This run uses the ASAP7 PDK with modified .lib files. The gates' delay, capacitance and power values were changed, so the results differ from those of the original ASAP7. The other PDK files (.lef, .gds, wire RC) are unchanged.

==> config.mk <==
export PLATFORM = asap7
export DESIGN_NAME = input_conditioner
export DESIGN_NICKNAME = d
export VERILOG_FILES = /design/src/rtl/input_conditioner.sv
export SDC_FILE = /design/constraint.sdc
export NUM_CORES = 1
export LEC_CHECK = 0
export BUFFER_PORTS_ARGS = -buffer_cell BUFx2_ASAP7_75t_R
export CAP_MARGIN = 40
export CORE_MARGIN = 2.5
export CORE_UTILIZATION = 57
export CORNER = WC
export CTS_BUF_LIST = BUFx16f_ASAP7_75t_R
export DETAILED_ROUTE_END_ITERATION = 7
export HOLD_SLACK_MARGIN = 12.0
export PLACE_DENSITY = 0.8
export SLEW_MARGIN = 10
export SYNTH_ARGS = -nofsm -noshare
export SYNTH_HDL_FRONTEND = slang
export SYNTH_SLANG_ARGS = --single-unit
export WC_NLDM_LIB_FILES = /design/modified/asap7sc7p5t_AO_RVT_SS_nldm_211120.lib /design/modified/asap7sc7p5t_INVBUF_RVT_SS_nldm_220122.lib /design/modified/asap7sc7p5t_OA_RVT_SS_nldm_211120.lib /design/modified/asap7sc7p5t_SIMPLE_RVT_SS_nldm_211120.lib /design/modified/asap7sc7p5t_SEQ_RVT_SS_nldm_220123.lib
==> constraint.sdc <==
# times in ps, capacitances in fF
create_clock -name clock -period 583 [get_ports clock]
set_input_delay 58.3 -clock clock [delete_from_list [all_inputs] [get_ports clock]]
set_output_delay 58.3 -clock clock [all_outputs]
set_load 1 [all_outputs]
==> src/rtl/input_conditioner.sv <==
// Input conditioner: 2-flop synchronizer followed by a debounce FSM that
// accepts a level change only after STABLE consecutive synchronized samples
// of the new level. Aborted transitions are tallied in a saturating 8-bit
// glitch counter. Legal STABLE range is 2..255.
module input_conditioner #(
   parameter int unsigned STABLE = 4
) (
   input  logic       clock,
   input  logic       reset,
   input  logic       en,
   input  logic       raw_in,
   input  logic       glitch_clr,
   output logic       out,
   output logic       rise,
   output logic       fall,
   output logic [7:0] glitch_cnt
);

   typedef enum logic [1:0] {
      LOW      = 2'd0,
      LOW2HIGH = 2'd1,
      HIGH     = 2'd2,
      HIGH2LOW = 2'd3
   } state_e;

   // Sample count at which the next confirming sample commits the change.
   localparam logic [7:0] CNT_LAST = 8'(STABLE - 1);

   logic [1:0] sync_q, sync_d;
   logic       s;

   state_e     state_q, state_d;
   logic [7:0] cnt_q, cnt_d;

   logic       out_q, out_d;
   logic       rise_q, rise_d;
   logic       fall_q, fall_d;
   logic [7:0] glitch_cnt_q, glitch_cnt_d;

   logic       commit;
   logic       abort;

   // Synchronizer shift path; runs regardless of en.
   always_comb begin
      sync_d = {sync_q[0], raw_in};
   end

   assign s = sync_q[1];

   // Synchronizer flops.
   always_ff @(posedge clock or negedge reset) begin
      if (!reset) begin
         sync_q <= '0;
      end else begin
         sync_q <= sync_d;
      end
   end

   // FSM state and sample-counter register.
   always_ff @(posedge clock or negedge reset) begin
      if (!reset) begin
         state_q <= LOW;
         cnt_q   <= '0;
      end else begin
         state_q <= state_d;
         cnt_q   <= cnt_d;
      end
   end

   // Next-state logic; with en low everything holds, freezing any pending
   // transition together with its sample count.
   always_comb begin
      state_d = state_q;
      cnt_d   = cnt_q;
      commit  = 1'b0;
      abort   = 1'b0;
      if (en) begin
         case (state_q)
            LOW: begin
               if (s) begin
                  state_d = LOW2HIGH;
                  cnt_d   = 8'd1;
               end
            end
            LOW2HIGH: begin
               if (s) begin
                  if (cnt_q == CNT_LAST) begin
                     state_d = HIGH;
                     cnt_d   = '0;
                     commit  = 1'b1;
                  end else begin
                     cnt_d = cnt_q + 8'd1;
                  end
               end else begin
                  state_d = LOW;
                  cnt_d   = '0;
                  abort   = 1'b1;
               end
            end
            HIGH: begin
               if (!s) begin
                  state_d = HIGH2LOW;
                  cnt_d   = 8'd1;
               end
            end
            HIGH2LOW: begin
               if (!s) begin
                  if (cnt_q == CNT_LAST) begin
                     state_d = LOW;
                     cnt_d   = '0;
                     commit  = 1'b1;
                  end else begin
                     cnt_d = cnt_q + 8'd1;
                  end
               end else begin
                  state_d = HIGH;
                  cnt_d   = '0;
                  abort   = 1'b1;
               end
            end
            default: begin
               state_d = LOW;
               cnt_d   = '0;
            end
         endcase
      end
   end

   // Output logic: level and edge pulses on commit, saturating glitch count
   // on abort; a clear request overrides a coincident abort.
   always_comb begin
      out_d        = out_q;
      rise_d       = 1'b0;
      fall_d       = 1'b0;
      glitch_cnt_d = glitch_cnt_q;
      if (commit) begin
         out_d  = (state_q == LOW2HIGH);
         rise_d = (state_q == LOW2HIGH);
         fall_d = (state_q == HIGH2LOW);
      end
      if (abort && (glitch_cnt_q != 8'hFF)) begin
         glitch_cnt_d = glitch_cnt_q + 8'd1;
      end
      if (glitch_clr) begin
         glitch_cnt_d = '0;
      end
   end

   // Registered outputs.
   always_ff @(posedge clock or negedge reset) begin
      if (!reset) begin
         out_q        <= 1'b0;
         rise_q       <= 1'b0;
         fall_q       <= 1'b0;
         glitch_cnt_q <= '0;
      end else begin
         out_q        <= out_d;
         rise_q       <= rise_d;
         fall_q       <= fall_d;
         glitch_cnt_q <= glitch_cnt_d;
      end
   end

   assign out        = out_q;
   assign rise       = rise_q;
   assign fall       = fall_q;
   assign glitch_cnt = glitch_cnt_q;

endmodule

==> asap7_excerpts/config.mk <==
# From asap7/config.mk (excerpt)
# A value set with ?= is a default, which the design's own settings replace.
export DONT_USE_CELLS          = *x1p*_ASAP7* *xp*_ASAP7*
export DONT_USE_CELLS          += SDF* ICG*
export MIN_ROUTING_LAYER       ?= M2
export MIN_CLK_ROUTING_LAYER   ?= M4
export MAX_ROUTING_LAYER       ?= M7
==> asap7_excerpts/tech.lef <==
# From asap7/lef/asap7_tech_1x_201209.lef (excerpt)
LAYER M2
  TYPE ROUTING ;
  DIRECTION HORIZONTAL ;
  WIDTH 0.018 ;
  PITCH 0.045 0.036 ;
END M2
LAYER M3
  TYPE ROUTING ;
  DIRECTION VERTICAL ;
  PITCH 0.036 ;
  WIDTH 0.018 ;
END M3
LAYER M4
  TYPE ROUTING ;
  DIRECTION HORIZONTAL ;
  PITCH 0.048 ;
  WIDTH 0.024 ;
END M4
LAYER M5
  TYPE ROUTING ;
  DIRECTION VERTICAL ;
  PITCH 0.048 ;
  WIDTH 0.024 ;
END M5
LAYER M6
  TYPE ROUTING ;
  DIRECTION HORIZONTAL ;
  PITCH 0.064 ;
  WIDTH 0.032 ;
END M6
LAYER M7
  TYPE ROUTING ;
  DIRECTION VERTICAL ;
  PITCH 0.064 ;
  WIDTH 0.032 ;
  TYPE ROUTING ;
  DIRECTION VERTICAL ;
END M7
# From asap7/lef/asap7sc7p5t_28_R_1x_220121a.lef (excerpt)
SITE asap7sc7p5t
  CLASS CORE ;
  SIZE 0.054 BY 0.270 ;
END asap7sc7p5t
==> asap7_excerpts/setRC.tcl <==
# From asap7/setRC.tcl (excerpt)
# Resistance in kohm and capacitance in fF, per um of wire. Final timing uses extracted values instead.
set_layer_rc -layer M2 -resistance 4.62311E-02 -capacitance 1.84542E-01
set_layer_rc -layer M3 -resistance 3.63251E-02 -capacitance 1.53955E-01
set_layer_rc -layer M4 -resistance 2.03083E-02 -capacitance 1.89434E-01
set_layer_rc -layer M5 -resistance 1.93005E-02 -capacitance 1.71593E-01
set_layer_rc -layer M6 -resistance 1.18619E-02 -capacitance 1.76146E-01
set_layer_rc -layer M7 -resistance 1.25311E-02 -capacitance 1.47030E-01
set_wire_rc -signal -resistance 3.23151E-02 -capacitance 1.73323E-01
set_wire_rc -clock -resistance 5.13971E-02 -capacitance 1.44549E-01
==> asap7_excerpts/modified/cells.lib <==
/* modified .lib (not the original values) */
/* Excerpt of the modified library that the flow read. It holds, for a selection of cell families,
   the type with the most instances after synthesis of run 1. It also covers part of the worst setup
   path after layout of run 1. Some of that path's arcs have their delay table, with only the index
   points near the path's slews and loads. Of an arc's conditions, only those that set its delay on
   the path are kept. The other tables are samples, cut to their first index points. All files have
   the units and conditions of the first. Other cells, attributes and tables are omitted. */
/* /design/modified/asap7sc7p5t_AO_RVT_SS_nldm_211120.lib (modified) */
library (asap7sc7p5t_AO_RVT_SS_nldm_211120) {
  delay_model : table_lookup;
  capacitive_load_unit (1,ff);
  leakage_power_unit : "1pW";
  time_unit : "1ps";
  voltage_unit : "1V";
  input_threshold_pct_fall : 50;
  input_threshold_pct_rise : 50;
  nom_voltage : 0.63;
  output_threshold_pct_fall : 50;
  output_threshold_pct_rise : 50;
  slew_lower_threshold_pct_fall : 10;
  slew_lower_threshold_pct_rise : 10;
  slew_upper_threshold_pct_fall : 90;
  slew_upper_threshold_pct_rise : 90;
  lu_table_template (delay_template_7x7_x1) {
    variable_1 : input_net_transition;
    variable_2 : total_output_net_capacitance;
  }
  cell (AO21x1_ASAP7_75t_R) {
    area : 0.08748;
    leakage_power () {
      value : 2648.65;
    }
    pin (Y) {
      direction : output;
      function : "(A1 * A2) + (B)";
      max_capacitance : 46.08;
      timing () {
        related_pin : "A2";
        timing_sense : positive_unate;
        timing_type : combinational;
        cell_fall (delay_template_7x7_x1) {
          index_1 ("80, 160, 320");
          index_2 ("2.88, 5.76, 11.52, 23.04");
          values ( \
            "70.7079, 88.2917, 121.766, 188.058", \
            "84.0051, 101.71, 135.796, 202.33", \
            "102.199, 120.254, 154.028, 220.661" \
          );
        }
      }
    }
    pin (A1) {
      direction : input;
      capacitance : 0.504216;
      rise_capacitance : 0.504216;
      fall_capacitance : 0.496919;
    }
    pin (A2) {
      direction : input;
      capacitance : 0.517687;
      rise_capacitance : 0.517454;
      fall_capacitance : 0.517687;
    }
    pin (B) {
      direction : input;
      capacitance : 0.518558;
      rise_capacitance : 0.514834;
      fall_capacitance : 0.518558;
    }
  }
  cell (AO21x2_ASAP7_75t_R) {
    area : 0.10206;
    pin (Y) {
      direction : output;
      function : "(A1 * A2) + (B)";
      max_capacitance : 92.16;
      timing () {
        related_pin : "B";
        timing_sense : positive_unate;
        timing_type : combinational;
        when : "(!A1 * A2)";
        cell_fall (delay_template_7x7_x1) {
          index_1 ("80, 160, 320");
          index_2 ("1.44, 2.88, 5.76");
          values ( \
            "65.6154, 72.1903, 82.8009", \
            "79.7456, 86.7262, 97.9575", \
            "99.0939, 106.755, 118.589" \
          );
        }
      }
    }
    pin (A1) {
      direction : input;
      capacitance : 0.504654;
      rise_capacitance : 0.504654;
      fall_capacitance : 0.497864;
    }
    pin (A2) {
      direction : input;
      capacitance : 0.519092;
      rise_capacitance : 0.519092;
      fall_capacitance : 0.51899;
    }
    pin (B) {
      direction : input;
      capacitance : 0.519682;
      rise_capacitance : 0.516003;
      fall_capacitance : 0.519682;
    }
  }
}
/* /design/modified/asap7sc7p5t_INVBUF_RVT_SS_nldm_220122.lib (modified) */
library (asap7sc7p5t_INVBUF_RVT_SS_nldm_211120) {
  lu_table_template (delay_template_7x7_x1) {
    variable_1 : input_net_transition;
    variable_2 : total_output_net_capacitance;
  }
  power_lut_template (power_template_7x7_x1) {
    variable_1 : input_transition_time;
    variable_2 : total_output_net_capacitance;
  }
  cell (BUFx3_ASAP7_75t_R) {
    area : 0.08748;
    leakage_power () {
      value : 3903.81;
    }
    pin (Y) {
      direction : output;
      function : "A";
      max_capacitance : 92.16;
      timing () {
        related_pin : "A";
        timing_sense : positive_unate;
        timing_type : combinational;
        cell_rise (delay_template_7x7_x1) {
          index_1 ("5, 10, 20");
          index_2 ("1.44, 2.88, 5.76");
          values ( \
            "27.4476, 32.2419, 40.7397", \
            "29.6987, 34.4725, 42.9867", \
            "34.4717, 39.2139, 47.7163" \
          );
        }
      }
    }
    pin (A) {
      direction : input;
      capacitance : 0.758142;
      rise_capacitance : 0.758076;
      fall_capacitance : 0.758142;
    }
  }
  cell (INVx1_ASAP7_75t_R) {
    area : 0.04374;
    leakage_power () {
      value : 883.947;
    }
    pin (Y) {
      direction : output;
      function : "!A";
      max_capacitance : 46.08;
      timing () {
        related_pin : "A";
        timing_sense : negative_unate;
        timing_type : combinational;
        cell_rise (delay_template_7x7_x1) {
          index_1 ("5, 10");
          index_2 ("0.72, 1.44");
          values ( \
            "12.0226, 17.6942", \
            "14.1637, 19.8744" \
          );
        }
      }
      internal_power () {
        related_pin : "A";
        rise_power (power_template_7x7_x1) {
          index_1 ("5, 10");
          index_2 ("0.72, 1.44, 2.88");
          values ( \
            "0.0824554, 0.0837283, 0.0846332", \
            "0.0800983, 0.0819127, 0.0829793" \
          );
        }
      }
    }
    pin (A) {
      direction : input;
      capacitance : 0.596129;
      rise_capacitance : 0.596129;
      fall_capacitance : 0.595455;
    }
  }
}
/* /design/modified/asap7sc7p5t_OA_RVT_SS_nldm_211120.lib (modified) */
library (asap7sc7p5t_OA_RVT_SS_nldm_211120) {
  lu_table_template (delay_template_7x7_x1) {
    variable_1 : input_net_transition;
    variable_2 : total_output_net_capacitance;
  }
  power_lut_template (power_template_7x7_x1) {
    variable_1 : input_transition_time;
    variable_2 : total_output_net_capacitance;
  }
  cell (OA211x2_ASAP7_75t_R) {
    area : 0.11664;
    leakage_power () {
      value : 2850.79;
    }
    pin (Y) {
      direction : output;
      function : "(A1 * B * C) + (A2 * B * C)";
      max_capacitance : 92.16;
      timing () {
        related_pin : "C";
        timing_sense : positive_unate;
        timing_type : combinational;
        when : "(A1 * A2 * B)";
        cell_fall (delay_template_7x7_x1) {
          index_1 ("40, 80");
          index_2 ("1.44, 2.88");
          values ( \
            "110.316, 120.515", \
            "134.859, 144.929" \
          );
        }
      }
      internal_power () {
        related_pin : "C";
        when : "(!A1 * A2 * B)";
        rise_power (power_template_7x7_x1) {
          index_1 ("5, 10");
          index_2 ("1.44, 2.88, 5.76");
          values ( \
            "0.183139, 0.187938, 0.194762", \
            "0.182278, 0.187091, 0.193979" \
          );
        }
      }
    }
    pin (A1) {
      direction : input;
      capacitance : 0.570173;
      rise_capacitance : 0.567068;
      fall_capacitance : 0.570173;
    }
    pin (A2) {
      direction : input;
      capacitance : 0.606568;
      rise_capacitance : 0.606568;
      fall_capacitance : 0.606001;
    }
    pin (B) {
      direction : input;
      capacitance : 0.459827;
      rise_capacitance : 0.459827;
      fall_capacitance : 0.453518;
    }
    pin (C) {
      direction : input;
      capacitance : 0.472697;
      rise_capacitance : 0.472697;
      fall_capacitance : 0.464019;
    }
  }
}
/* /design/modified/asap7sc7p5t_SIMPLE_RVT_SS_nldm_211120.lib (modified) */
library (asap7sc7p5t_SIMPLE_RVT_SS_nldm_211120) {
  lu_table_template (delay_template_7x7_x1) {
    variable_1 : input_net_transition;
    variable_2 : total_output_net_capacitance;
  }
  cell (AND3x1_ASAP7_75t_R) {
    area : 0.08748;
    leakage_power () {
      value : 1960.14;
    }
    pin (Y) {
      direction : output;
      function : "(A * B * C)";
      max_capacitance : 46.08;
      timing () {
        related_pin : "A";
        timing_sense : positive_unate;
        timing_type : combinational;
        cell_rise (delay_template_7x7_x1) {
          index_1 ("5, 10");
          index_2 ("0.72, 1.44");
          values ( \
            "46.6027, 55.0804", \
            "48.3618, 56.7896" \
          );
        }
      }
    }
    pin (A) {
      direction : input;
      capacitance : 0.707782;
      rise_capacitance : 0.705689;
      fall_capacitance : 0.707782;
    }
    pin (B) {
      direction : input;
      capacitance : 0.659362;
      rise_capacitance : 0.659362;
      fall_capacitance : 0.647559;
    }
    pin (C) {
      direction : input;
      capacitance : 0.658342;
      rise_capacitance : 0.658342;
      fall_capacitance : 0.64426;
    }
  }
  cell (NAND2x1_ASAP7_75t_R) {
    area : 0.08748;
    leakage_power () {
      value : 1387.06;
    }
    pin (Y) {
      direction : output;
      function : "(!A) + (!B)";
      max_capacitance : 46.08;
      timing () {
        related_pin : "A";
        timing_sense : negative_unate;
        timing_type : combinational;
        cell_rise (delay_template_7x7_x1) {
          index_1 ("5, 10, 20");
          index_2 ("0.72, 1.44, 2.88");
          values ( \
            "14.3414, 18.8888, 27.7922", \
            "15.9167, 20.5032, 29.4434", \
            "19.3061, 23.8648, 32.8053" \
          );
        }
      }
    }
    pin (A) {
      direction : input;
      capacitance : 1.11913;
      rise_capacitance : 1.11913;
      fall_capacitance : 1.07983;
    }
    pin (B) {
      direction : input;
      capacitance : 1.11858;
      rise_capacitance : 1.11847;
      fall_capacitance : 1.11858;
    }
  }
  cell (NOR2x1_ASAP7_75t_R) {
    area : 0.08748;
    leakage_power () {
      value : 2664.48;
    }
    pin (Y) {
      direction : output;
      function : "(!A * !B)";
      max_capacitance : 46.08;
      timing () {
        related_pin : "A";
        timing_sense : negative_unate;
        timing_type : combinational;
        cell_rise (delay_template_7x7_x1) {
          index_1 ("5, 10");
          index_2 ("0.72, 1.44");
          values ( \
            "13.8053, 18.4089", \
            "15.421, 20.0588" \
          );
        }
      }
    }
    pin (A) {
      direction : input;
      capacitance : 0.874391;
      rise_capacitance : 0.849176;
      fall_capacitance : 0.874391;
    }
    pin (B) {
      direction : input;
      capacitance : 0.888758;
      rise_capacitance : 0.888758;
      fall_capacitance : 0.887156;
    }
  }
  cell (OR3x1_ASAP7_75t_R) {
    area : 0.08748;
    leakage_power () {
      value : 2391.46;
    }
    pin (Y) {
      direction : output;
      function : "(A) + (B) + (C)";
      max_capacitance : 46.08;
      timing () {
        related_pin : "A";
        timing_sense : positive_unate;
        timing_type : combinational;
        cell_rise (delay_template_7x7_x1) {
          index_1 ("5, 10, 20");
          index_2 ("0.72, 1.44, 2.88");
          values ( \
            "30.0312, 37.6392, 52.2177", \
            "32.7538, 40.3992, 55.0463", \
            "38.1832, 45.788, 60.2687" \
          );
        }
      }
    }
    pin (A) {
      direction : input;
      capacitance : 0.768851;
      rise_capacitance : 0.768851;
      fall_capacitance : 0.767815;
    }
    pin (B) {
      direction : input;
      capacitance : 0.715264;
      rise_capacitance : 0.706033;
      fall_capacitance : 0.715264;
    }
    pin (C) {
      direction : input;
      capacitance : 0.715994;
      rise_capacitance : 0.703486;
      fall_capacitance : 0.715994;
    }
  }
  cell (TIEHIx1_ASAP7_75t_R) {
    area : 0.04374;
    leakage_power () {
      value : 1.36551;
    }
    pin (H) {
      direction : output;
      function : "1";
    }
  }
  cell (XNOR2x1_ASAP7_75t_R) {
    area : 0.17496;
    leakage_power () {
      value : 4088.06;
    }
    pin (Y) {
      direction : output;
      function : "(A * B) + (!A * !B)";
      max_capacitance : 46.08;
      timing () {
        related_pin : "B";
        timing_sense : positive_unate;
        timing_type : combinational;
        when : "A";
        cell_fall (delay_template_7x7_x1) {
          index_1 ("40, 80");
          index_2 ("2.88, 5.76, 11.52");
          values ( \
            "73.2979, 92.9874, 131.495", \
            "88.1408, 107.835, 146.39" \
          );
        }
      }
    }
    pin (A) {
      direction : input;
      capacitance : 1.67172;
      rise_capacitance : 1.65738;
      fall_capacitance : 1.67172;
    }
    pin (B) {
      direction : input;
      capacitance : 1.6823;
      rise_capacitance : 1.67539;
      fall_capacitance : 1.6823;
    }
  }
}
/* /design/modified/asap7sc7p5t_SEQ_RVT_SS_nldm_220123.lib (modified) */
library (asap7sc7p5t_SEQ_RVT_SS_nldm_220123) {
  lu_table_template (delay_template_7x7) {
    variable_1 : input_net_transition;
    variable_2 : total_output_net_capacitance;
  }
  power_lut_template (passive_power_template_7x1) {
    variable_1 : input_transition_time;
  }
  cell (DFFASRHQNx1_ASAP7_75t_R) {
    area : 0.37908;
    leakage_power () {
      value : 5165.66;
    }
    pin (QN) {
      direction : output;
      function : "IQN";
      max_capacitance : 46.08;
      timing () {
        related_pin : "CLK";
        timing_sense : non_unate;
        timing_type : rising_edge;
        cell_fall (delay_template_7x7) {
          index_1 ("10, 20, 40");
          index_2 ("2.88, 5.76, 11.52");
          values ( \
            "112.095, 133.863, 168.527", \
            "115.999, 137.777, 172.42", \
            "123.328, 145.091, 179.771" \
          );
        }
      }
    }
    pin (CLK) {
      direction : input;
      capacitance : 0.585876;
      rise_capacitance : 0.585876;
      fall_capacitance : 0.585085;
      internal_power () {
        when : "(!D * !RESETN * !SETN * !QN)";
        rise_power (passive_power_template_7x1) {
          index_1 ("5, 10");
          values ( \
            "0.256844, 0.254942" \
          );
        }
      }
    }
    pin (D) {
      direction : input;
      capacitance : 0.712545;
      rise_capacitance : 0.712545;
      fall_capacitance : 0.704286;
    }
    pin (RESETN) {
      direction : input;
      capacitance : 0.950434;
      rise_capacitance : 0.950434;
      fall_capacitance : 0.946439;
    }
    pin (SETN) {
      direction : input;
      capacitance : 1.38565;
      rise_capacitance : 1.38565;
      fall_capacitance : 1.38497;
    }
    ff (IQN,IQNN) {
      clear : "!SETN";
      clocked_on : "CLK";
      next_state : "!D";
      preset : "!RESETN";
    }
  }
}
# results with the modified .lib
# Cells and area after synthesis of run 1, for the excerpt's cell types
[synth_cell_usage]
columns = ["cell_type", "n", "total_area_um2"]
rows = [
  ["DFFASRHQNx1", 23, 8.719],
  ["INVx1", 19, 0.831],
  ["OA211x2", 7, 0.816],
  ["AND3x1", 7, 0.612],
  ["OR3x1", 7, 0.612],
  ["AO21x1", 6, 0.525],
  ["NOR2x1", 3, 0.262],
  ["BUFx3", 2, 0.175],
  ["NAND2x1", 2, 0.175],
  ["XNOR2x1", 1, 0.175],
  ["AO21x2", 1, 0.102],
  ["TIEHIx1", 1, 0.044],
  ["types not in the excerpt (22)", 43, 5.176],
  ["total", 122, 18.225],
]

# Worst setup path after layout of run 1, arc by arc
# Loads are pin plus wire capacitance. Wire resistance can move a delay away from a plain table lookup.
[layout_launch]
path_type = "reg2reg"
launch_clk_at_ps = 68.9
[layout_arcs]
columns = ["cell_type", "pins", "edges", "wire_delay_in_ps", "input_transition_ps", "output_load_fF", "cell_delay_ps", "t_out_ps"]
rows = [
  ["DFFASRHQNx1", "CLK->QN", "rise->fall", 0.0, 21.7, 4.23, 126.7, 195.6],
  ["XNOR2x1", "B->Y", "fall->fall", 0.2, 79.9, 6.00, 109.2, 305.1],
  ["AO21x1", "A2->Y", "fall->fall", 0.4, 112.1, 7.69, 104.4, 409.8],
  ["AO21x2", "B->Y", "fall->fall", 0.4, 105.8, 5.16, 85.2, 495.4],
  ["OA211x2", "C->Y", "fall->fall", 0.4, 46.8, 0.77, 109.8, 605.6],
]
[layout_path_end]
arrival_ps = 605.6
required_time_ps = 642.1
path_slack_ps = 36.4

# results with the modified .lib
==> results of run 1 <==
-- cell families after synthesis --
family,share of synthesized area (%)
AO/OA/AOI/OAI,19.5
XOR/XNOR,2.72
buffers and inverters,5.92
flip-flops,47.8
other,0.240
AND/OR/NAND/NOR,23.8
-- timing repair --
| item | CTS | global route |
|---|---|---|
| setup buffers | 0 | 0 |
| gates resized for setup | 0 | 0 |
| endpoints found under the hold margin | 1 | 0 |
| hold buffers | 1 | 0 |
-- power breakdown --
| group | switching [mW] | internal (mW) |
|---|---|---|
| combinational | 0.0234 | 0.0163 |
| sequential | 0.00859 | 0.0395 |
| clock | 0.0168 | 0.0219 |
| total | 0.0488 | 0.0777 |
-- cell type report --
| cell class | instances | area (sq um) | share of cell area, % |
|---|---|---|---|
| Inverter | 19 | 0.831 | 3.68 |
| Clock inverter | 1 | 0.0729 | 0.323 |
| Sequential cell | 23 | 8.72 | 38.6 |
| Tie cell | 23 | 1.01 | 4.45 |
| Multi-Input combinational cell | 76 | 8.38 | 37.1 |
| Timing Repair Buffer | 20 | 1.46 | 6.45 |
| Clock buffer | 3 | 0.962 | 4.26 |
| Tap cell | 40 | 1.17 | 5.16 |
-- layout by cell type, fill, tap and decap left out, types with 2 or more instances in the layout --
cell / instances
BUFx2: 20
AOI211x1: 2
AND4x1: 4
AND2x2: 5
OA211x2: 7
AND3x1: 7
OR4x1: 5
NOR2x1: 3
OAI21x1: 7
OR3x1: 7
INVx1: 19
OR5x1: 2
DFFASRHQNx1: 23
BUFx16f: 3
AO21x1: 6
OR2x2: 2
TIEHIx1: 23
AOI21x1: 2
NAND2x1: 2
-- how the worst max path moves through the flow --
stage / start / to / slack, ps / depth (start not counted)
floorplan: glitch_cnt[0]$_DFFE_PN0P_ / glitch_cnt[6]$_DFFE_PN0P_ / 44 / 4
global placement: state_q[1]$_DFFE_PN0P_ / cnt_q[3]$_DFFE_PN0P_ / 47 / 4
detailed placement: state_q[1]$_DFFE_PN0P_ / cnt_q[1]$_DFFE_PN0P_ / 40 / 4
CTS: state_q[1]$_DFFE_PN0P_ / cnt_q[1]$_DFFE_PN0P_ / 37 / 4
global route: state_q[1]$_DFFE_PN0P_ / cnt_q[1]$_DFFE_PN0P_ / 25 / 4
finish: state_q[1]$_DFFE_PN0P_ / cnt_q[3]$_DFFE_PN0P_ / 36 / 4
-- flip-flops by register name, summed over array words and instances (netlist names) --
signal / cells
fall: 1
out: 1
cnt_q: 8
state_q: 2
sync_q: 2
glitch_cnt: 8
rise: 1
-- per-stage QoR --
step | setup WS, ps | std cells | utilization, % | hold slack (ps) | area (sq um)
detailed placement | 40.0 | 200 | 70.9 | 72.4 | 21.5
CTS | 37.3 | 205 | 74.5 | 19.7 | 22.6
global route | 25.0 | 205 | 74.5 | 22.6 | 22.6
floorplan | 43.9 | 144 | - | 28.4 | 19.2
finish | 36.4 | 205 | 74.5 | 20.6 | 22.6
global placement | 47.1 | 200 | 70.9 | 72.4 | 21.5
-- critical path: cells and delay by family, from the launching register on --
| kind | cells | cell delay (ps) |
|---|---|---|
| AOI/OAI and AO/OA | 3 | 299 |
| xor gates and xnor gates | 1 | 109 |
| DFF | 1 | 127 |
-- synth_stat cells (all sizes together) (2+ instances only) --
cell / count
DFFASRHQN: 23
INV: 19
AND3: 8
OR3: 8
AO21: 7
OA211: 7
OAI21: 7
OR4: 6
AND2: 5
AND4: 4
BUF: 3
NOR2: 3
OR2: 3
AOI211: 2
AOI21: 2
NAND2: 2
OR5: 2
XNOR2: 2
-- routing by layer --
layer,vias to the layer above,track usage [%]
M6,0,0
M1,491,-
M2,692,8.13
M3,85,6.85
M7,-,0
M5,0,1.59
M4,13,1.21
==> reports/qor.csv, run 1 <==
metric,value,unit
max_stage_delay,127,ps
crit_type,flop to flop,
io_pins,16,
cp_data_required_time,642,ps
cts_made_buffers,3,
holdPathEnd,glitch_cnt[2]$_DFFE_PN0P_,
ys_async_sr_fraction,100,%
drtAntennaViolNets,0,
whs_path_depth,2,
fin_skew,3.42,ps
ir_drop,5070,uV
rsz0062_at_grt,false,
dr.pass1.iters,3,
status,completed,
synth-seq-area-share,47.8,%
wl_m3,157,um
top_layer,M5,
ys_ff_latch,23,
globalRouteTotalUtil,3.64,%
synth.cell_area,18.2,sq um
cellPowerDensity,5610,nW/um^2
core-area,30.3,sq um
path_max_fanout,8,
place_congestion,0.510,
synthTopCellsByArea,"DFFASRHQNx1, INVx1, OA211x2",
overflow,0,
drt_iter0_markers,8,
netlist_instances,122,
worstReg2RegStart,state_q[1]$_DFFE_PN0P_,
grt_max_degree,24,
synth_top_area_share,47.8,%
row_count,20,
initial_utilization,60.1,%
io_buffers,15,
dp_hpwl,265,um
synth_ff_type,DFFASRHQNx1,
drv_cap,0,
htreeDepth,1,
ys.warnings.count,1,
diodes,0,
clock_latency,69,ps
setup_viol,0,
dieWidth,10.7,um
vias,1281,
worst_pin_slew,247,ps
grt_pass1_wl,539,um
static-leakage-power,323,nW
hold_viol_final,0,
wirelength,331,um
cts_sinks,23,
synth_cell_types,34,
relSlewSlack,22.7,%
syn_avg_cell_area,0.149,sq um
min_from,glitch_clr,
worstPathArrival,606,ps
start_kind,flop,
clk_pin_slew_worst_paths,22,ps
cp-end-kind,flop,
dr_wl_m4,33,um
via_per_inst,6.25,
r2r-end,cnt_q[3]$_DFFE_PN0P_,
yosysTopAreaCell,DFFASRHQNx1,
r2r_cells,4,
die_area,114,sq um
p_total,0.127,mW
post-route-min-period,547,ps
die_height,10.7,um
crit_slowest_cell,DFFASRHQNx1,
worstPathCellList,"XNOR2x1, AO21x1, AO21x2, OA211x2",
wl_per_cell,1.61,um
timing.fmax,1.83,GHz
cts_buffer_depth,2,
drive_gt1_share,29.1,%
hp-class,input pin to flop,
nNetsFinal,171,
nFillCells,155,
clockRootBuffer,BUFx16f,
post-route-period-util,93.8,%
areaGrowthSynthToFinish,24.0,%
first_global_vias,1159,
m2_length,125,um
maxSlewViolCount,0,
tns,0,ps
reg2reg_slack,36,ps
drcViolationCount,0,
cts_tree,built,
Note: power is estimated with default switching activity, not from simulation.
==> inputs of run 2 (changes only) <==
- CORE_MARGIN: 2.5 -> not set
# results with the modified .lib
==> run 2 against run 1 <==
  * Utilization rose by 0.14 points
  * Clock skew fell by 0.30 ps
  * Final cell count rose by 0.49%
  * Critical path depth did not move
  * Die area fell by 48%
  * Maximum frequency fell by 0.62%
  * First-iteration DRC count rose to 5.1 times the previous value
  * Flip-flop and latch count did not move
  * Non-clock buffer count rose by 1
  * Critical path type unchanged
==> reports/qor.csv, run 2 (synthesis results as in run 1) <==
metric,value,unit,change
clk_pin_slew_worst_paths,21,ps,about the same
setup_viol,0,,unchanged
worstReg2RegStart,state_q[1]$_DFFE_PN0P_,,
whs_path_depth,2,,unchanged
drtAntennaViolNets,0,,unchanged
cts_sinks,23,,unchanged
relSlewSlack,24.5,%,+1.8 points
rsz0062_at_grt,false,,
cellPowerDensity,5540,nW/um^2,-1.3%
hold_slack,17.6,ps,-2.94 ps
fin_skew,3.12,ps,-0.300 ps
worst_pin_slew,242,ps,-5.60 ps
via_per_inst,6.34,,+1.5%
layout_common_cells,"DFFASRHQNx1, TIEHIx1, BUFx2",,
grt_pass1_wl,539,um,unchanged
grt_max_degree,24,,unchanged
maxSlewViolCount,0,,unchanged
diodes,0,,unchanged
nFillCells,164,,+5.8%
die_height,7.65,um,-28%
utilization,74.7,%,+0.14 points
register_area,8.72,sq um,unchanged
pre_cts_ws,36.5,ps,-3.53 ps
dr_wl_m4,30,um,-9.1%
areaGrowthSynthToFinish,24.2,%,
drt_iter0_markers,41,,+33
cts_made_buffers,3,,unchanged
nNetsFinal,172,,+0.58%
min_from,glitch_clr,,
hp-class,input pin to flop,,
initial_utilization,60.1,%,unchanged
static-leakage-power,324,nW,+0.39%
clockRootBuffer,BUFx16f,,
wl_m3,151,um,-3.8%
globalRouteTotalUtil,7.08,%,+3.4 points
m2_length,113,um,-9.6%
core-area,30.3,sq um,unchanged
wl_per_cell,1.50,um,-7.4%
status,completed,,
ir_drop,4070,uV,-20%
timing.fmax,1.82,GHz,-0.62%
die_area,58.6,sq um,-48%
overflow,0,,unchanged
place_congestion,0.511,,+0.26%
cp-end-kind,flop,,
htreeDepth,1,,unchanged
crit_type,flop to flop,,
worst_slack,33.0,ps,-3.43 ps
crit_start,state_q[1]$_DFFE_PN0P_,,
row_count,20,,unchanged
first_global_vias,1200,,+3.5%
worstPathArrival,608,ps,+2 ps
start_kind,flop,,
cp_data_required_time,641,ps,about the same
clock_latency,68,ps,about the same
post-route-period-util,94.3,%,+0.59 points
dp_hpwl,240,um,-9.4%
post-route-min-period,550,ps,+3.43 ps
io_buffers,15,,unchanged
p_total,0.125,mW,-1.1%
io_pins,16,,unchanged
wirelength,308,um,-6.9%
r2r_cells,4,,unchanged
hold_viol_final,0,,unchanged
dieWidth,7.65,um,-28%
tns,0,ps,unchanged
vias,1306,,+2.0%
drv_cap,0,,unchanged
multiInputGateArea,8.38,sq um,unchanged
cts_tree,built,,
path_max_fanout,8,,unchanged
cts_buffer_depth,2,,unchanged
drive_gt1_share,28.9,%,-0.18 points
dr.pass1.iters,3,,unchanged
drcViolationCount,0,,unchanged
cts_setup_buffers,0,,unchanged
-- run 2: cell count changes in the layout (fill, tap and decap cells not counted) --
cell / change
BUFx2: +1
INVx1: +1
INVx3: -1
-- run 2: stage by stage --
step,cell area (sq um),cells
finish,22.6,206
global route,22.6,206
CTS,22.6,206
detailed placement,21.6,201
global placement,21.6,201
floorplan,19.2,144
-- run 2: final cells by class --
class	instances	area share, %
repair buffers	21	6.76
flip-flops and latches	23	38.5
multi-input cells	76	37.0
well taps	40	5.15
clock buffers	3	4.25
inverters	19	3.67
tie cells	23	4.44
clock inverters	1	0.193
-- run 2: where the power goes --
part | total (mW) | internal, mW | switching (mW) | leakage [nW]
Clock | 0.0373 | 0.0216 | 0.0157 | 29.7
Sequential | 0.0482 | 0.0395 | 0.00861 | 58.7
Combinational | 0.0399 | 0.0163 | 0.0234 | 236
Total | 0.125 | 0.0775 | 0.0477 | 324
-- run 2: per-layer routing --
layer / vias up / share of wire, % / GRT usage, %
M7: - / 0 / 0
M6: 0 / 0 / 0
M5: 0 / 3.9 / 3.10
M4: 14 / 9.7 / 1.98
M3: 77 / 49 / 13.1
M2: 721 / 37 / 16.8
M1: 494 / - / -
-- run 2: timing repair --
item	in CTS	in global routing
gates resized for setup	0	0
hold buffers	1	0
endpoints found under the hold margin	1	0
-- run 2: worst paths after layout --
kind | to | slack (ps)
worst max-delay path | cnt_q[3]$_DFFE_PN0P_ | 33
min in group asynchronous | glitch_cnt[7]$_DFFE_PN0P_ | 40
worst min register to register | sync_q[1]$_DFF_PN0_ | 79
max in group asynchronous | cnt_q[3]$_DFFE_PN0P_ | 493
worst max register to register | cnt_q[3]$_DFFE_PN0P_ | 33
worst min-delay path | glitch_cnt[7]$_DFFE_PN0P_ | 18
-- run 2: critical path, cell delays in order (launching register included) --
cell         delay, ps
DFFASRHQNx1        127
XNOR2x1            110
AO21x1             106
AO21x2              85
OA211x2            110
==> inputs of run 3 (changes only) <==
- SLEW_MARGIN: 10 -> 15
- clock period: 583 -> 550 ps (I/O delays scaled with it)
# results with the modified .lib
==> run 3 against run 2 <==
  * Die area unchanged
  * Non-clock buffer count up 3
  * Design area up 1.0%
  * Largest cell class unchanged
  * Global-route usage down 0.39 points
  * Register-to-register slack worse by 18 ps
  * Largest power group unchanged
  * Sequential share of layout area down 0.39 points
==> reports/qor.csv, run 3 (synthesis results as in run 1) <==
metric,value,unit,change
io_pins,16,,unchanged
worstPathArrival,595,ps,-12 ps
dr.pass1.iters,2,,-1
cts_sinks,23,,unchanged
fin_skew,3.14,ps,+0.0131 ps
timing.fmax,1.87,GHz,+2.7%
tns,0,ps,unchanged
placed_cells,204,,+1.5%
dp_hpwl,234,um,-2.4%
wirelength,302,um,-1.9%
row_count,20,,unchanged
die_area,58.6,sq um,unchanged
globalRouteTotalUtil,6.69,%,-0.39 points
die_height,7.65,um,unchanged
p_total,0.136,mW,+8.0%
worst_slack,14.6,ps,-18.4 ps
crit_buf_inv,0,,unchanged
clk_pin_slew_worst_paths,21,ps,about the same
rsz0062_at_grt,false,,
core-area,30.3,sq um,unchanged
vias,1307,,+0.077%
m2_length,113,um,unchanged
pre_cts_ws,8.96,ps,-27.5 ps
cellPowerDensity,5930,nW/um^2,+6.9%
wl_per_cell,1.44,um,-3.4%
static-leakage-power,328,nW,+1.4%
io_buffers,15,,unchanged
final_common_cell,BUFx2,,
overflow,0,,unchanged
post-route-min-period,535,ps,-14.6 ps
ir_drop,4730,uV,+16%
wl_m3,146,um,-3.3%
start_kind,flop,,
status,completed,,
place_congestion,0.525,,+2.7%
via_per_inst,6.25,,-1.4%
max_stage_delay,144,ps,+17 ps
drv_cap,0,,unchanged
cp_data_required_time,610,ps,-31 ps
drt_iter0_markers,51,,+24%
maxSlewViolCount,0,,unchanged
min_from,glitch_clr,,
clockRootBuffer,BUFx16f,,
grt_max_degree,24,,unchanged
nFillCells,158,,-3.7%
cp-end-kind,flop,,
grt_pass1_wl,506,um,-6.1%
cts_buffer_depth,2,,unchanged
worst_pin_slew,238,ps,-3.74 ps
post-route-period-util,97.4,%,+3.0 points
fin_cells,209,,+1.5%
diodes,0,,unchanged
areaGrowthSynthToFinish,25.5,%,
htreeDepth,1,,unchanged
relSlewSlack,25.6,%,+1.2 points
first_global_vias,1165,,-2.9%
dieWidth,7.65,um,unchanged
hold_viol_final,0,,unchanged
worstReg2RegStart,state_q[1]$_DFFE_PN0P_,,
dr_wl_m4,28,um,-6.7%
initial_utilization,60.1,%,unchanged
cts_tree,built,,
hp-class,input pin to flop,,
drive_gt1_share,30.8,%,+1.9 points
worstPathCellList,"XOR2x2, OR3x4, OR4x1, AND3x2",,
layout_common_cells,"BUFx2, DFFASRHQNx1, TIEHIx1",,
drcViolationCount,0,,unchanged
path_max_fanout,6,,-2
path_delay_family,simple AND/OR/NAND/NOR gates,,
crit_type,flop to flop,,
cts_made_buffers,3,,unchanged
drtAntennaViolNets,0,,unchanged
clock_latency,68,ps,about the same
crit_slowest_cell,OR3x4,,
setup_viol,0,,unchanged
nNetsFinal,175,,+1.7%
crit_start,state_q[1]$_DFFE_PN0P_,,
==> run 3: cell type report <==
cell class	count	area, sq um	area share [%]
clock inverters	1	0.0437	0.191
clock buffers	3	0.962	4.21
tie cells	23	1.01	4.40
inverters	19	0.831	3.63
flip-flops and latches	23	8.72	38.1
repair buffers	24	1.75	7.65
well taps	40	1.17	5.10
multi-input cells	76	8.40	36.7
==> run 3: through the flow <==
step / hold WS (ps) / instance area (sq um) / util, %
final: 17.0 / 22.9 / 75.4
after CTS: 15.8 / 22.9 / 75.4
after floorplan: 25.1 / 19.2 / -
after global routing: 15.2 / 22.9 / 75.4
after global placement: 68.8 / 21.8 / 71.8
after detailed placement: 68.8 / 21.8 / 71.8
==> run 3: power breakdown <==
group,internal [mW],switching [mW],total [mW]
combinational,0.0189,0.0263,0.0455
clock,0.0229,0.0167,0.0396
sequential,0.0419,0.00849,0.0505
total,0.0838,0.0515,0.136
==> run 3: repair_timing <==
item,CTS,global route
setup buffers,0,0
hold endpoints to repair,1,0
hold buffers,1,0
endpoints found under the setup margin,0,3
resized for setup,0,1
==> run 3: metal layers <==
metal / global-route usage, % / part of all wire [%]
M2: 16.1 / 37
M3: 12.0 / 48
M4: 1.91 / 9.3
M5: 3.25 / 4.3
M6: 0 / 0
M7: 0 / 0
==> run 3: worst paths after layout <==
check | cells after the start | endpoint | slack [ps]
max | 4 | glitch_cnt[6]$_DFFE_PN0P_ | 15
min | 2 | glitch_cnt[7]$_DFFE_PN0P_ | 17
max reg2reg | 4 | glitch_cnt[6]$_DFFE_PN0P_ | 15
min reg2reg | 1 | sync_q[1]$_DFF_PN0_ | 79
max in group asynchronous | 1 | cnt_q[3]$_DFFE_PN0P_ | 466
min in group asynchronous | 1 | glitch_cnt[7]$_DFFE_PN0P_ | 36
==> run 3: worst reg2reg max path: stages, from the launching register on <==
cell and delay (ps):
DFFASRHQNx1 128, XOR2x2 98, OR3x4 144, OR4x1 107
AND3x2 50
